## config.mk

```make
export PLATFORM = asap7
export DESIGN_NAME = am_mod_pipe_flat
export DESIGN_NICKNAME = d
export VERILOG_FILES = /design/src/rtl/am_mod_pipe_if.sv /design/src/rtl/am_mod_pipe.sv /design/src/flat_wrapper.sv
export SDC_FILE = /design/constraint.sdc
export NUM_CORES = 1
export LEC_CHECK = 0
export BUFFER_PORTS_ARGS = -buffer_cell BUFx2_ASAP7_75t_R
export CORE_UTILIZATION = 50
export CORNER = WC
export DETAILED_ROUTE_END_ITERATION = 6
export GPL_ROUTABILITY_DRIVEN = 0
export PLACE_DENSITY = 0.69
export SLEW_MARGIN = 10
export SYNTH_ARGS = -nofsm -noshare
export SYNTH_HDL_FRONTEND = slang
export SYNTH_SLANG_ARGS = --single-unit
export TNS_END_PERCENT = 30
```

## constraint.sdc

```tcl
# times in ps, capacitances in fF
create_clock -name clk_100M -period 1490 [get_ports clk_100M]
set_input_delay 0 -clock clk_100M [delete_from_list [all_inputs] [get_ports clk_100M]]
set_output_delay 0 -clock clk_100M [all_outputs]
set_load 0.5 [all_outputs]
```

## src/rtl/am_mod_pipe_if.sv

```systemverilog
// am_mod_pipe_if: sample/depth bus of the AM modulator.
// The DDS side drives through the master modport; the modulator uses slave.
interface am_mod_pipe_if #(
    parameter int DW = 14,
    parameter int MW = 8
);
    logic          in_valid;
    logic [DW-1:0] carrier;
    logic [DW-1:0] modulating;
    logic [MW-1:0] depth;
    logic          depth_load;
    logic          out_valid;
    logic [DW-1:0] am_sig;
    logic          depth_busy;

    modport master (
        output in_valid, carrier, modulating, depth, depth_load,
        input  out_valid, am_sig, depth_busy
    );

    modport slave (
        input  in_valid, carrier, modulating, depth, depth_load,
        output out_valid, am_sig, depth_busy
    );
endinterface

```

## src/rtl/am_mod_pipe.sv

```systemverilog
// am_mod_pipe: pipelined AM modulator, offset-binary in and out.
//   am = c * (bias + x*m / 2^MW) / 2^DW, valid-qualified, no backpressure.
// Optional feature macro AM_DEPTH_RAMP_EN: when defined, depth changes ramp
// one LSB per accepted sample through a small FSM; otherwise depth_load
// applies the new depth immediately.
module am_mod_pipe #(
    parameter int DW = 14,
    parameter int MW = 8
) (
    input  logic          clk_100M,
    input  logic          rst,
    am_mod_pipe_if.slave  bus
);
    localparam int STAGES = 3;
    localparam logic [DW-1:0] MID      = {1'b1, {(DW-1){1'b0}}};
    localparam logic [DW-1:0] ENV_BIAS = {1'b0, {(DW-1){1'b1}}};

    // vld_pipe[0] tracks stage 1, vld_pipe[STAGES] is out_valid
    logic [STAGES:0]        vld_pipe;
    logic [MW-1:0]          m_cur;

    logic signed [DW-1:0]   x1, c1;
    logic [MW-1:0]          m1;
    logic [DW-1:0]          env2;
    logic signed [DW-1:0]   c2;
    logic signed [DW-1:0]   y3;
    logic [DW-1:0]          am_q;

    logic signed [DW+MW:0]  p_full;
    logic [DW-1:0]          env_c;
    logic signed [2*DW:0]   prod;
    logic                   unused_bits;

    // Valid shift register; bubbles travel with the data
    always_ff @(posedge clk_100M) begin
        if (rst) vld_pipe <= '0;
        else     vld_pipe <= {vld_pipe[STAGES-1:0], bus.in_valid};
    end

    // x*m fits in DW+MW bits; taking bits [DW+MW-1:MW] is the floor shift.
    // env stays within [0, 2^DW-1] for every input, so no clipping.
    assign p_full = $signed({{(MW+1){x1[DW-1]}}, x1}) * $signed({{(DW+1){1'b0}}, m1});
    assign env_c  = ENV_BIAS + p_full[DW+MW-1:MW];
    // env is unsigned, zero-extend before the signed multiply; high half is y
    assign prod   = $signed({{(DW+1){1'b0}}, env2}) * $signed({{(DW+1){c2[DW-1]}}, c2});
    assign unused_bits = ^{p_full[DW+MW], p_full[MW-1:0], prod[2*DW], prod[DW-1:0]};

    // Data stages: input capture, envelope, carrier product, output
    always_ff @(posedge clk_100M) begin
        if (rst) begin
            x1   <= '0;
            c1   <= '0;
            m1   <= '0;
            env2 <= '0;
            c2   <= '0;
            y3   <= '0;
            am_q <= MID;
        end else begin
            x1   <= {~bus.modulating[DW-1], bus.modulating[DW-2:0]};
            c1   <= {~bus.carrier[DW-1], bus.carrier[DW-2:0]};
            m1   <= m_cur;
            env2 <= env_c;
            c2   <= c1;
            y3   <= prod[2*DW-1:DW];
            if (vld_pipe[STAGES-1]) am_q <= {~y3[DW-1], y3[DW-2:0]};
        end
    end

    assign bus.out_valid = vld_pipe[STAGES];
    assign bus.am_sig    = am_q;

`ifdef AM_DEPTH_RAMP_EN
    typedef enum logic [1:0] {IDLE, UP, DOWN} state_t;
    state_t        state, state_nxt;
    logic [MW-1:0] target, target_nxt, m_nxt;
    logic          ramping;

    // Depth FSM state, target and current depth registers
    always_ff @(posedge clk_100M) begin
        if (rst) begin
            state  <= IDLE;
            target <= '0;
            m_cur  <= '0;
        end else begin
            state  <= state_nxt;
            target <= target_nxt;
            m_cur  <= m_nxt;
        end
    end

    // Retarget takes effect this cycle; step only on accepted samples
    always_comb begin
        state_nxt  = state;
        target_nxt = target;
        m_nxt      = m_cur;
        ramping    = 1'b0;
        case (state)
            IDLE:     ramping = bus.depth_load;
            UP, DOWN: ramping = 1'b1;
            default:  ramping = 1'b0;
        endcase
        if (bus.depth_load) target_nxt = bus.depth;
        if (ramping) begin
            if (bus.in_valid && target_nxt > m_cur)      m_nxt = m_cur + MW'(1);
            else if (bus.in_valid && target_nxt < m_cur) m_nxt = m_cur - MW'(1);
            if (target_nxt > m_nxt)      state_nxt = UP;
            else if (target_nxt < m_nxt) state_nxt = DOWN;
            else                         state_nxt = IDLE;
        end
    end

    assign bus.depth_busy = (state != IDLE);
`else
    // Immediate depth update; the sample on the same edge sees the old depth
    always_ff @(posedge clk_100M) begin
        if (rst)                 m_cur <= '0;
        else if (bus.depth_load) m_cur <= bus.depth;
    end

    assign bus.depth_busy = 1'b0;
`endif
endmodule

```

## src/flat_wrapper.sv

```systemverilog
// flat-port wrapper written by rule: the top's interface ports become plain ports
module am_mod_pipe_flat 
#(
    parameter int DW = 14,
    parameter int MW = 8
)
  (clk_100M, rst, bus_in_valid, bus_carrier, bus_modulating, bus_depth, bus_depth_load, bus_out_valid, bus_am_sig, bus_depth_busy);
  am_mod_pipe_if #(.DW(DW), .MW(MW)) bus_i ();
  input  logic clk_100M;
  input  logic rst;
  input wire logic [$bits(bus_i.in_valid)-1:0] bus_in_valid;
  input wire logic [$bits(bus_i.carrier)-1:0] bus_carrier;
  input wire logic [$bits(bus_i.modulating)-1:0] bus_modulating;
  input wire logic [$bits(bus_i.depth)-1:0] bus_depth;
  input wire logic [$bits(bus_i.depth_load)-1:0] bus_depth_load;
  output wire logic [$bits(bus_i.out_valid)-1:0] bus_out_valid;
  output wire logic [$bits(bus_i.am_sig)-1:0] bus_am_sig;
  output wire logic [$bits(bus_i.depth_busy)-1:0] bus_depth_busy;
  assign bus_i.in_valid = bus_in_valid;
  assign bus_i.carrier = bus_carrier;
  assign bus_i.modulating = bus_modulating;
  assign bus_i.depth = bus_depth;
  assign bus_i.depth_load = bus_depth_load;
  assign bus_out_valid = bus_i.out_valid;
  assign bus_am_sig = bus_i.am_sig;
  assign bus_depth_busy = bus_i.depth_busy;
  am_mod_pipe #(.DW(DW), .MW(MW)) u_core (.clk_100M(clk_100M), .rst(rst), .bus(bus_i));
endmodule
```

# After elaboration in Yosys (flattened, before gate mapping)

Index checks and enable logic that the tools add are counted.

$add $sub $neg: 1
$mul: 2
Bitwise logic cells: 3

Operator list:

| cell                   | number |
|---|---|
| $mul 15x14->28         | 1 |
| $mul 14x9->22          | 1 |
| $add 13x14->14 const A | 1 |
| $not 1->1              | 3 |

Output and inout port bits: 16
Bits of input ports: 40
Bits in registers: 104

# Depth between registers and ports, before layout

Gate-level depths: netlist of the first run.

Depth in word-level cells: 2
Mapped depth: 26
Gate-level depth less buffers: 24

# Worst setup path after synthesis of the first run

OpenSTA, ideal clock, no wires.

Path type: flip-flop to flip-flop
From: register u_core.m1[4]
To: register u_core.env2[13]
Path buffers: 2
Data arrival time: 1324.7 ps
Path slack: 135.3 ps
Cell stages (with the launch flop): 26
Data required time: 1460.0 ps
Path through: DFFHQNx1 BUFx6f BUFx2 OR2x2 FAx1 FAx1 INVx1 FAx1 INVx1 FAx1 XOR2x2 NAND2x1 OR3x1 AO21x1 AO21x2 AO211x2 AND3x1 MAJx2 MAJx2 INVx1 FAx1 XOR2x2 XNOR2x2 OR2x2 OR5x1 OAI21x1

Cells in the longest elaborated chain, start to end: 2

RTL lines:

| item                   | RTL line          | RTL |
|---|---|---|
| start, declared        | am_mod_pipe.sv:23 | `logic [MW-1:0] m1;` |
| start signal, assigned | am_mod_pipe.sv:61 | `m1 <= m_cur;` |
| $mul 14x9->22          | am_mod_pipe.sv:42 | `assign p_full = $signed({{(MW+1){x1[DW-1]}}, x1}) * $signed({{(DW+1){1'b0}}, m1});` |
| $add 13x14->14         | am_mod_pipe.sv:43 | `assign env_c = ENV_BIAS + p_full[DW+MW-1:MW];` |
| end signal, assigned   | am_mod_pipe.sv:62 | `env2 <= env_c;` |
| end, declared          | am_mod_pipe.sv:24 | `logic [DW-1:0] env2;` |

Every way passes these cells.
A chain may end at the register's enable or synchronous reset.

# Worst setup path after layout of the first run

From: register u_core.c2[4]
To: register u_core.y3[13]

Cells in the longest elaborated chain, start to end: 1

RTL lines:

| item                   | RTL line          | RTL |
|---|---|---|
| start, declared        | am_mod_pipe.sv:25 | `logic signed [DW-1:0] c2;` |
| start signal, assigned | am_mod_pipe.sv:55 | `c2 <= '0;` |
| start signal, assigned | am_mod_pipe.sv:63 | `c2 <= c1;` |
| $mul 15x14->28         | am_mod_pipe.sv:45 | `assign prod = $signed({{(DW+1){1'b0}}, env2}) * $signed({{(DW+1){c2[DW-1]}}, c2});` |
| end signal, assigned   | am_mod_pipe.sv:64 | `y3 <= prod[2*DW-1:DW];` |
| end, declared          | am_mod_pipe.sv:26 | `logic signed [DW-1:0] y3;` |

Every way passes these cells.

==> summary.md, run 1 <==
The first TritonRoute pass finished after 4 iterations. The detailed router placed 12,800 vias in this run. Detailed placement ended at an HPWL of 2760 um. The biggest area consumer among synthesized cells is FAx1_ASAP7_75t_R. TritonCTS built the clock tree. For this run, the top clock speed supported by timing is 706 MHz. Pin placement for this block handled 56 I/O pins.

The final worst-path cycle share works out to 0.950. The worst setup path is of the flip-flop to flip-flop kind. The arrival time of the worst setup path is 1504 ps. For this design the static power due to leakage is 2650 nW. In this run the worst hold path is classified as input port to flip-flop.

The total power divided by cell area came out at 1210 mW/mm^2. The fraction of M2 tracks used by global routing was 0.184. For flop-to-flop paths, the worst setup slack is 74 ps. The transition at the pin with the smallest max-transition slack is 263 ps. The layer with the highest usage is M3. Number of maximum-capacitance constraint violations: 0. By count the netlist is led by INVx1_ASAP7_75t_R, NOR2x1_ASAP7_75t_R, FAx1_ASAP7_75t_R. The critical path contains buffers and inverters numbering 6 combined.

The die width works out to 22.0 um. In this run the most critical hold path is launched from bus_carrier[13]. The post-detailed-route DRC marker count was 0; the worst slew margin relative to its limit was 0.177. Once detail routing completed, the nets flagged for antenna violations numbered 0. After synthesis, the cell types taking the most area are FAx1_ASAP7_75t_R, DFFHQNx1_ASAP7_75t_R, NOR2x1_ASAP7_75t_R.

A synthesized cell averages 0.114 um^2. The top cell type's share of synthesized area is 0.218. Level count of the clock H-tree: 3. The via count normalized by instance count is 6.26, and the M3 track utilization from global routing is 0.205. Clock period minus final worst setup slack: 1416 ps. The kind of capture point of the worst setup path is a flip-flop. The run gives 0.509 as the initial cell density of the core. The overall routing resource usage was 0.0880; the die boundary height was 22.0 um.

The clock passes through at most 2 buffers. The core box area is 393 um^2, and the clock sink count is 104. Yosys instantiated no cell more often than INVx1_ASAP7_75t_R. Compared with the post-synthesis result, the final layout area differs by 7.54%. The proportion of synthesized flip-flops having asynchronous set or reset is 0, and the global-route wire length before repair is 5690 um.

The number of warning messages in the yosys log was 1. The accumulated negative setup slack is 0 ps. After synthesis the netlist holds a flip-flop and latch count of 104. The tools report the total of endpoints with negative setup slack in the final report as 0.

For the number of library cell types mapped by synthesis, the log shows 42. The fraction of layout cells with a size suffix above 1 is 0.369. On the critical path the largest part of the delay comes from adder cells.

The via count of the first global-routing pass is 12,700. The run finished with clean final reports. The critical-path maximum fanout was 9; the number of clock buffers inserted by TritonCTS was 9. Launching element type of the critical path: a flip-flop. Summing internal, switching and leakage power gives 0.261 mW.

Fill cells in the final layout number 1,995. The startpoint identified for the worst register-to-register timing path is u_core.c2[4]. The most used flip-flop cell after synthesis is DFFHQNx1_ASAP7_75t_R. The largest net degree at the start of global routing is 73, and the fraction of the yosys area taken by sequential cells is 0.152.

In this design, the stage delay of the slowest critical-path cell is 127 ps. The clock-pin slew of the registers on the worst-case setup and hold paths is 50 ps, and the worst endpoint required time is 1578 ps. For the M4 track demand over resource in global routing, the log shows 0.0195.

The floorplan step defined a die boundary enclosing 484 um^2. In this run the post-CTS setup repair buffer count came out at 0. The number of input and output port buffers inserted was 54; the diode insertion count for antenna repair was 0.

The net count of the finished layout is 2,140. The hold violation count in the final report is 0. The run gives 0 as the max-slew violation total from the final report.

In this run the worst setup path begins at u_core.c2[4]. The remaining global-route overflow is 0. Across the routed clock network, the largest skew measured is 9.12 ps.

Dividing the detail-routed wire length by the instance count gives 1.62 um. Wires add up to 3300 um. Synthesis produced 1,750 cells.

Setup repair after global routing left no endpoint under its margin. The first routing iteration left 304 violations. The critical path's most frequent cell was FAx1_ASAP7_75t_R. The cell sitting at the root of the clock tree is a BUFx4_ASAP7_75t_R. For the worst-skew pair, the clock arrives at the later sink with an insertion delay of 108 ps. The initialized floorplan defines 73 standard-cell rows. The number of nets in the synthesized netlist was 2,003. After synthesis the cells add up to 200 um^2.

The run gives 687 uV as the maximum ir drop on the vdd rail. The signal on the critical path passes through BUFx2, NOR2x1, FAx1, INVx1, FAx1, INVx1, FAx1, INVx1, FAx1, INVx1, FAx1, INVx1, FAx1, OR2x2, OA211x2, OA211x2, OA31x2, AO21x1, OAI21x1, AO32x1, AO21x1, AND5x1, XNOR2x2, AND2x2. The slowest stage of the critical path is the FAx1_ASAP7_75t_R cell.
[per-stage QoR]
stage                     instances   util  instance area, um^2  setup WS (ps)  hold WS (ps)
after floorplan                1750      -                  200            135         -7.24
after global placement         1875  0.514                  202           94.7          16.7
after detailed placement       1875  0.514                  202           74.9          16.2
after CTS                      2036  0.547                  215           74.9          1.89
after global routing           2038  0.547                  215           7.41          5.22
final                          2038  0.547                  215           73.8          11.6
[what timing repair did]
item / 4_1_cts / 5_1_grt
endpoints found under the hold margin: 48 / 0
endpoints found under the setup margin: 0 / 0
hold buffers: 145 / 0
resized for setup: 0 / 0
[worst min-delay path, cell delays in order]
cell	delay, ps
BUFx2_ASAP7_75t_R	19
BUFx2_ASAP7_75t_R	23
BUFx2_ASAP7_75t_R	23
BUFx2_ASAP7_75t_R	23
BUFx2_ASAP7_75t_R	23
NOR2x1_ASAP7_75t_R	11
BUFx2_ASAP7_75t_R	26
[worst paths after layout]
kind / end / cells after the start
setup / recovery: u_core.y3[13] / 24
hold / removal: u_core.c1[13] / 7
setup reg to reg: u_core.y3[13] / 24
hold reg to reg: u_core.c2[8] / 1
[logic make-up (layout without fill, tap and decap cells)]
logic type	Yosys count	after routing	share of synthesized area
other	1	1	0.000219
and+or+nand+nor	598	598	0.268
DFF	104	104	0.152
buffers and inverters	499	641	0.130
AOI/OAI and AO/OA	128	128	0.0722
xor gates and xnor gates	167	167	0.134
adders and majority gates	253	253	0.244
[layer usage]
layer  wire, um  part of all wire
M7            0                 0
M3         1880              0.57
M6            0                 0
M2         1120              0.34
M5           56             0.017
M4          246             0.074
[cells in the final DEF (no fill, tap or decap), types with 9 or more instances in the layout]
| cell type | count |
|---|---|
| AND2x2_ASAP7_75t_R | 82 |
| AND3x1_ASAP7_75t_R | 19 |
| AO21x1_ASAP7_75t_R | 40 |
| BUFx2_ASAP7_75t_R | 244 |
| BUFx4_ASAP7_75t_R | 9 |
| DFFHQNx1_ASAP7_75t_R | 103 |
| FAx1_ASAP7_75t_R | 213 |
| INVx1_ASAP7_75t_R | 378 |
| MAJx2_ASAP7_75t_R | 40 |
| NAND2x1_ASAP7_75t_R | 40 |
| NOR2x1_ASAP7_75t_R | 297 |
| OA211x2_ASAP7_75t_R | 29 |
| OA21x2_ASAP7_75t_R | 21 |
| OR2x2_ASAP7_75t_R | 83 |
| OR3x1_ASAP7_75t_R | 26 |
| OR4x1_ASAP7_75t_R | 24 |
| XNOR2x2_ASAP7_75t_R | 111 |
| XOR2x2_ASAP7_75t_R | 53 |
[registers in the layout, summed over array words and instances (netlist names)]
register,count
u_core.vld_pipe,4
u_core.env2,14
u_core.y3,14
u_core.m_cur,8
u_core.x1,14
u_core.c2,14
u_core.c1,14
u_core.m1,8
u_core.bus.am_sig,14
[report_power, final]
group          switching, mW  internal [mW]
registers             0.0103         0.0729
logic                 0.0687         0.0632
clock network         0.0237         0.0191
total                  0.103          0.155
[final cells by class]
| class | count | area, um^2 | area share |
|---|---|---|---|
| Multi-Input combinational cell | 1146 | 144 | 0.668 |
| Sequential cell | 104 | 30.3 | 0.141 |
| Timing Repair Buffer | 246 | 18.0 | 0.0836 |
| Inverter | 379 | 16.6 | 0.0773 |
| Tap cell | 146 | 4.26 | 0.0198 |
| Clock buffer | 13 | 1.79 | 0.00834 |
| Clock inverter | 3 | 0.335 | 0.00156 |
| Tie cell | 1 | 0.0437 | 0.000204 |
Note: power is estimated with default switching activity, not from simulation.
==> run 2: changes to the inputs <==
--- a/config.mk
+++ b/config.mk
@@ -5,6 +5,7 @@
 export SDC_FILE = /design/constraint.sdc
 export NUM_CORES = 1
 export LEC_CHECK = 0
+export ABC_AREA = 1
 export BUFFER_PORTS_ARGS = -buffer_cell BUFx2_ASAP7_75t_R
 export CORE_UTILIZATION = 50
 export CORNER = WC
==> summary.md, run 2 <==
The average instance in the mapped netlist occupies 0.111 um^2. The number of warning messages in the yosys log is 1. After detailed routing, the average wire length per cell comes to 1.70 um.

The tools report the I/O pin total as 56. Summed over all nets, the half-perimeter wirelength after detailed placement is 2990 um. The min-delay analysis places its worst path in the category input port to flip-flop. The fraction of layout cells with a size suffix above 1 came out at 0.287. The level count of the clock H-tree was 3. Synthesis inferred 104 register bits.

The clock-pin slew of the registers on the worst-case setup and hold paths is 51 ps. The die covers 485 um^2. Compared with the post-synthesis result, the final layout area differs by 7.93%. Number of input and output port buffers inserted: 54. In this run the cell area of the synthesized design comes to 201 um^2. Using the TritonRoute via totals, the vias-per-cell ratio works out to 6.26.

Entering global routing, the biggest net connects 42 pins. The clock passes through at most 2 buffers. The proportion of synthesized flip-flops having asynchronous set or reset works out to 0. The worst setup path is captured at a flip-flop. The top cell type's share of synthesized area is 0.217, and the worst endpoint required time is 1573 ps. For the number of clock buffers inserted by TritonCTS, the log shows 9.

Summed over all layers, the global routing overflow is 0. Worst slew margin relative to its limit: 0.184. The library cell used most frequently in the layout, excluding fill and tap cells, is INVx1_ASAP7_75t_R. Setup repair after global routing left no endpoint under its margin. The clock net in this run drives a total of 104 sinks. The total number of nets in the final design was 2,203.

In the synthesized netlist the dominant register cell turns out to be DFFHQNx1_ASAP7_75t_R. VDD sags by at most 551 uV. Across the run, the number of max-cap violations was 0. The tools report the clock insertion delay at the later pin of the skew report as 106 ps.

For this run, the top clock speed supported by timing is 769 MHz. In the final layout, the multi-input gates occupy 143 um^2. The setup fix buffers added after clock tree synthesis is 0.

The top cell types in the final layout, fill and taps aside, are INVx1_ASAP7_75t_R, NOR2x1_ASAP7_75t_R, BUFx2_ASAP7_75t_R, FAx1_ASAP7_75t_R, XOR2x2_ASAP7_75t_R. The clock arrives with 10.2 ps of skew. The launching element type of the critical path was a flip-flop.

The via count of the first global-routing pass is 13,400. By startpoint and endpoint, the worst setup path is classified as flip-flop to flip-flop. Power spread over the standard cell area amounts to 1180 mW/mm^2. The tightest hold path in the finished design has a slack of 8.87 ps. Final worst-path cycle share: 0.872.

The fraction of the yosys area taken by sequential cells was 0.151; the accumulated negative setup slack was 0 ps. The final wirelength came out at 3580 um. In this run the clock root is driven by a BUFx4_ASAP7_75t_R.

The static leakage power is 2630 nW. Summing over every cut layer, the via total after detailed routing is 13,100. The repair_antennas step left the layout with diodes totalling 0. The number of library cell types mapped by synthesis was 39; the number of nets in the synthesized netlist was 2,058. The total area inside the core boundary comes to 394 um^2.

The pre-antenna-repair detailed-routing pass consisted of 4 iterations. The run finished with clean final reports. The hold violation count in the final report came out at 0. TritonCTS built the clock tree. The run gives 0 as the max-slew violation total from the final report. Setup violations remaining at the end of the flow were counted as 0. Dominant cell by count in the synthesized netlist: INVx1_ASAP7_75t_R.

The commonest cells after synthesis are INVx1_ASAP7_75t_R, NOR2x1_ASAP7_75t_R, FAx1_ASAP7_75t_R. The transition at the pin with the smallest max-transition slack was 261 ps. STA puts the critical path data arrival time at 1383 ps.

The layout has 2,062 filler cells. The die is 22.0 um wide. The post-detailed-route DRC marker count is 0, and the synthesized instance count is 1,805.

The synthesized design spends more area on one cell type than any other, namely FAx1_ASAP7_75t_R. The area of all sequential standard cells was 30.3 um^2. In this run the worst path has a maximum fanout of 9. The number of cell rows was 73. The die boundary height is 22.0 um, and the initial DRC count is 301. In this run the remaining antenna-violating nets after routing total 0. The tools report the overall routing resource usage as 0.0948. The smallest clock period supported by the final layout is computed as 1300 ps. The initial cell density of the core was 0.510. By area the synthesized netlist is led by FAx1_ASAP7_75t_R, NOR2x1_ASAP7_75t_R, DFFHQNx1_ASAP7_75t_R. The first global-routing pass estimated 6100 um of wire.
-- run 2: critical path, stage by stage, from the launching register on --
cell                  delay (ps)
DFFHQNx1_ASAP7_75t_R         154
BUFx2_ASAP7_75t_R             88
NOR2x1_ASAP7_75t_R            35
FAx1_ASAP7_75t_R              68
INVx1_ASAP7_75t_R             27
FAx1_ASAP7_75t_R              67
INVx1_ASAP7_75t_R             32
FAx1_ASAP7_75t_R              66
INVx1_ASAP7_75t_R             30
FAx1_ASAP7_75t_R             104
XOR2x2_ASAP7_75t_R            85
INVx1_ASAP7_75t_R             24
OR4x1_ASAP7_75t_R             63
OAI21x1_ASAP7_75t_R           29
AOI21x1_ASAP7_75t_R           23
OA21x2_ASAP7_75t_R            43
OAI21x1_ASAP7_75t_R           23
AO221x1_ASAP7_75t_R           39
OA21x2_ASAP7_75t_R            35
FAx1_ASAP7_75t_R              27
XOR2x2_ASAP7_75t_R            58
XNOR2x2_ASAP7_75t_R           53
XOR2x2_ASAP7_75t_R            45
INVx1_ASAP7_75t_R             19
OAI21x1_ASAP7_75t_R           19
AOI21x1_ASAP7_75t_R           17
-- run 2: power by group --
group / switching [mW] / internal (mW) / total (mW)
Sequential: 0.0126 / 0.0727 / 0.0856
Combinational: 0.0687 / 0.0552 / 0.126
Clock: 0.0241 / 0.0187 / 0.0428
Total: 0.105 / 0.147 / 0.255
-- run 2: final cells by class --
| class | count | share of cell area |
|---|---|---|
| Tap cell | 146 | 0.0197 |
| Tie cell | 1 | 0.000202 |
| Multi-Input combinational cell | 1161 | 0.661 |
| Inverter | 443 | 0.0903 |
| Timing Repair Buffer | 230 | 0.0775 |
| Clock inverter | 4 | 0.00390 |
| Clock buffer | 12 | 0.00774 |
| Sequential cell | 104 | 0.140 |
-- run 2: what timing repair did --
| action | in CTS | in global routing |
|---|---|---|
| endpoints found under the hold margin | 58 | 0 |
| resized for setup | 0 | 0 |
| hold buffers | 143 | 0 |
-- run 2: kinds of logic after synthesis --
kind of cell	after synthesis	share of synthesized area
fa+ha+maj	215	0.218
buf+inv	539	0.136
flops	104	0.151
xor+xnor	142	0.114
compound gates	211	0.114
simple gates	593	0.267
other cells	1	0.000218
-- run 2: final timing paths --
| check | from | end | slack (ps) | cells after the start |
|---|---|---|---|---|
| worst max register to register | u_core.m1[5] | u_core.env2[13] | 190 | 25 |
| worst max-delay path | u_core.m1[5] | u_core.env2[13] | 190 | 25 |
| worst min register to register | u_core.c1[4] | u_core.c2[4] | 62 | 1 |
| worst min-delay path | rst | u_core.c2[4] | 9 | 3 |
-- run 2: layer usage --
metal / GRT usage / wire (um)
M7: 0 / 0
M6: 0 / 0
M5: 0.0149 / 68
M4: 0.0235 / 279
M3: 0.213 / 1940
M2: 0.205 / 1290
-- run 2: stage by stage --
step / setup WS [ps] / instance area [um^2] / std cells / total power [mW] / util
global route: 127 / 217 / 2101 / 0.265 / 0.550
floorplan: 234 / 201 / 1805 / 0.199 / -
detailed placement: 197 / 204 / 1942 / 0.210 / 0.517
CTS: 189 / 217 / 2101 / 0.255 / 0.550
finish: 190 / 217 / 2101 / 0.255 / 0.550
global placement: 225 / 204 / 1942 / 0.208 / 0.517
==> run 3: changes to the inputs <==
--- a/config.mk
+++ b/config.mk
@@ -11,6 +11,7 @@
 export CORNER = WC
 export DETAILED_ROUTE_END_ITERATION = 6
 export GPL_ROUTABILITY_DRIVEN = 0
+export GPL_TIMING_DRIVEN = 0
 export PLACE_DENSITY = 0.69
 export SLEW_MARGIN = 10
 export SYNTH_ARGS = -nofsm -noshare
==> summary.md, run 3 (same netlist as run 2, synthesis figures left out) <==
Data on the critical path arrives at its endpoint at 1463 ps. Dividing the detail-routed wire length by the instance count gives 1.73 um. The initial cell density of the core was 0.510; the post-route antenna net violation count was 0.

Before antenna repair, the detailed router went through 4 iterations. The tools report the number of maximum-capacitance constraint violations as 0. The hold violation count in the final report was 0. The worst path in the final design needs a cycle of 1384 ps, including I/O delays and setup. For the level count of the clock H-tree, the log shows 3. The layout overhead on the synthesized area works out to 9.97%. Kind of capture point of the worst setup path: a flip-flop. Pin placement for this block handled 56 I/O pins. Once routing completed, OpenROAD measured the worst setup slack at 106 ps. At the pin with the least slew margin, the transition time is 207 ps.

The run finished with clean final reports. The design draws 0.252 mW. The count of vias placed by the detailed router was 13,300; the design area was 221 um^2. In this run the cell area measured after placement is 209 um^2.

The tree is rooted in a BUFx4_ASAP7_75t_R. For this run the aggregate overflow at the end of global routing stands at 0. Derived from the worst setup path, the maximum achievable clock frequency is 722 MHz. M3 is the most crowded layer. Dividing the detail-routed via count by the number of cells gives 6.18. For this design the ratio of total power to cell area is 1140 mW/mm^2. The clock-pin slew of the registers on the worst-case setup and hold paths came out at 47 ps. For the worst setup path, the data required time is 1569 ps. The logs give 0 for the post-detailed-route DRC marker count and 0.240 for the M3 track utilization from global routing. Counting every sink on the clock net gives 104.

Along the worst path, the maximum fanout reaches 10. Timing analysis after detailed placement gives a worst setup slack of 111 ps. Setup repair after global routing left no endpoint under its margin. The run gives 3180 um as the half-perimeter wire length after detailed placement. For the final routed database, the setup TNS stands at 0 ps. The worst hold-check path type was input port to flip-flop. The core box area was 394 um^2; the M4 track demand over resource in global routing was 0.0178. The overall routing resource usage came out at 0.0994. The initial DRC count was 266; the die outline area was 485 um^2. In this run, placement finished with an instance count of 2,005. The post-route clock skew was 8.50 ps; the number of clock buffers inserted by TritonCTS was 9. The library cell used most frequently in the layout, excluding fill and tap cells, is INVx1_ASAP7_75t_R.

TritonCTS built the clock tree. The fraction of M2 tracks used by global routing is 0.201, and the number of stages on the worst hold path is 5. At the later pin of the worst-skew pair, clock insertion delay measures 104 ps. The fraction of layout cells with a size suffix above 1 works out to 0.306. The largest buffer count on any clock path was 2; the final wirelength was 3720 um.

Die boundary height: 22.0 um. The number of cell rows is 73, and the global-route wire length before repair is 6260 um. Leaving out fill and tap cells, the most frequent cells in the layout are INVx1_ASAP7_75t_R, NOR2x1_ASAP7_75t_R, BUFx2_ASAP7_75t_R, FAx1_ASAP7_75t_R, XOR2x2_ASAP7_75t_R.

Buffers placed on the I/O ports in this run total 54. The launching element type of the critical path was a flip-flop. The total number of nets in the final design is 2,259, and the diode insertion count for antenna repair is 0. Measured in cells, the most critical reg-to-reg path has a length of 26. The tools report the via count of the first global-routing pass as 13,700.

The final worst-path cycle share works out to 0.929. The total of endpoints with negative setup slack in the final report is 0. The critical path is of the flip-flop to flip-flop type. Entering global routing, the biggest net connects 18 pins. The worst slew margin relative to its limit came out at 0.353. The die width came out at 22.0 um. IR analysis of the VDD net gives a maximum drop of 546 uV.

In this run the static leakage power is 2710 nW. Once layout is complete, the cells apart from fillers number 2,157. For the max-slew violation total from the final report, the log shows 0.
[run 3: cell types whose count changed in the layout (fill, tap and decap cells not counted), moves of 2 or more]
cell,before,now
BUFx12f_ASAP7_75t_R,0,2
BUFx2_ASAP7_75t_R,229,277
BUFx3_ASAP7_75t_R,1,4
BUFx4f_ASAP7_75t_R,1,3
BUFx6f_ASAP7_75t_R,0,3
INVx5_ASAP7_75t_R,2,0
INVx6_ASAP7_75t_R,0,2
[run 3: path summary, 6_finish.rpt]
path,endpoint,slack (ps),start
max,u_core.env2[13],106,u_core.m1[2]
min,u_core.bus.am_sig[13],9,rst
max reg2reg,u_core.env2[13],106,u_core.m1[2]
min reg2reg,u_core.c2[10],64,u_core.c1[10]
[run 3: layout make-up]
cell class	count	area, um^2
fill	2153	173
multi-input combinational	1161	143
sequential	104	30.3
inverter	443	19.6
timing repair buffer	190	13.9
buffer	96	7.65
tap	146	4.26
clock buffer	12	1.27
clock inverter	4	0.627
tie	1	0.0437
[run 3: what timing repair did]
item / 4_1_cts / 5_1_grt
resized for setup: 0 / 0
hold buffers: 136 / 0
endpoints found under the hold margin: 58 / 0
setup buffers: 0 / 0
endpoints found under the setup margin: 0 / 0
[run 3: routing by layer]
layer	wire length (um)	up-vias
M1	-	5158
M2	1200	7517
M3	2150	584
M6	2	2
M4	288	76
M5	78	2
M7	0	-
[run 3: per-stage QoR]
stage          hold WS (ps)  utilization
2_1_floorplan         -7.24            -
3_3_place_gp           16.5        0.530
3_5_place_dp           16.8        0.530
4_1_cts                3.70        0.560
5_1_grt                1.78        0.560
6_report               8.75        0.560
[run 3: where the power goes]
part	internal [mW]	total [mW]	leakage, nW	switching, mW
sequential	0.0727	0.0779	287	0.00496
clock	0.0129	0.0359	27.7	0.0230
combinational	0.0573	0.138	2390	0.0784
total	0.143	0.252	2710	0.106
[run 3: critical path: stages, from the launching register on]
cell and delay, ps:
DFFHQNx1_ASAP7_75t_R 81, BUFx2_ASAP7_75t_R 50, BUFx2_ASAP7_75t_R 73, INVx1_ASAP7_75t_R 46, NAND2x1_ASAP7_75t_R 34, FAx1_ASAP7_75t_R 101
FAx1_ASAP7_75t_R 85, INVx1_ASAP7_75t_R 30, FAx1_ASAP7_75t_R 70, INVx1_ASAP7_75t_R 33, FAx1_ASAP7_75t_R 151, AND2x2_ASAP7_75t_R 71
OR2x2_ASAP7_75t_R 40, OR4x1_ASAP7_75t_R 56, OAI21x1_ASAP7_75t_R 31, AOI21x1_ASAP7_75t_R 25, OA21x2_ASAP7_75t_R 43, OAI21x1_ASAP7_75t_R 24
AO221x1_ASAP7_75t_R 40, OA21x2_ASAP7_75t_R 35, FAx1_ASAP7_75t_R 27, XOR2x2_ASAP7_75t_R 58, XNOR2x2_ASAP7_75t_R 53, XOR2x2_ASAP7_75t_R 45
INVx1_ASAP7_75t_R 19, OAI21x1_ASAP7_75t_R 19, AOI21x1_ASAP7_75t_R 18
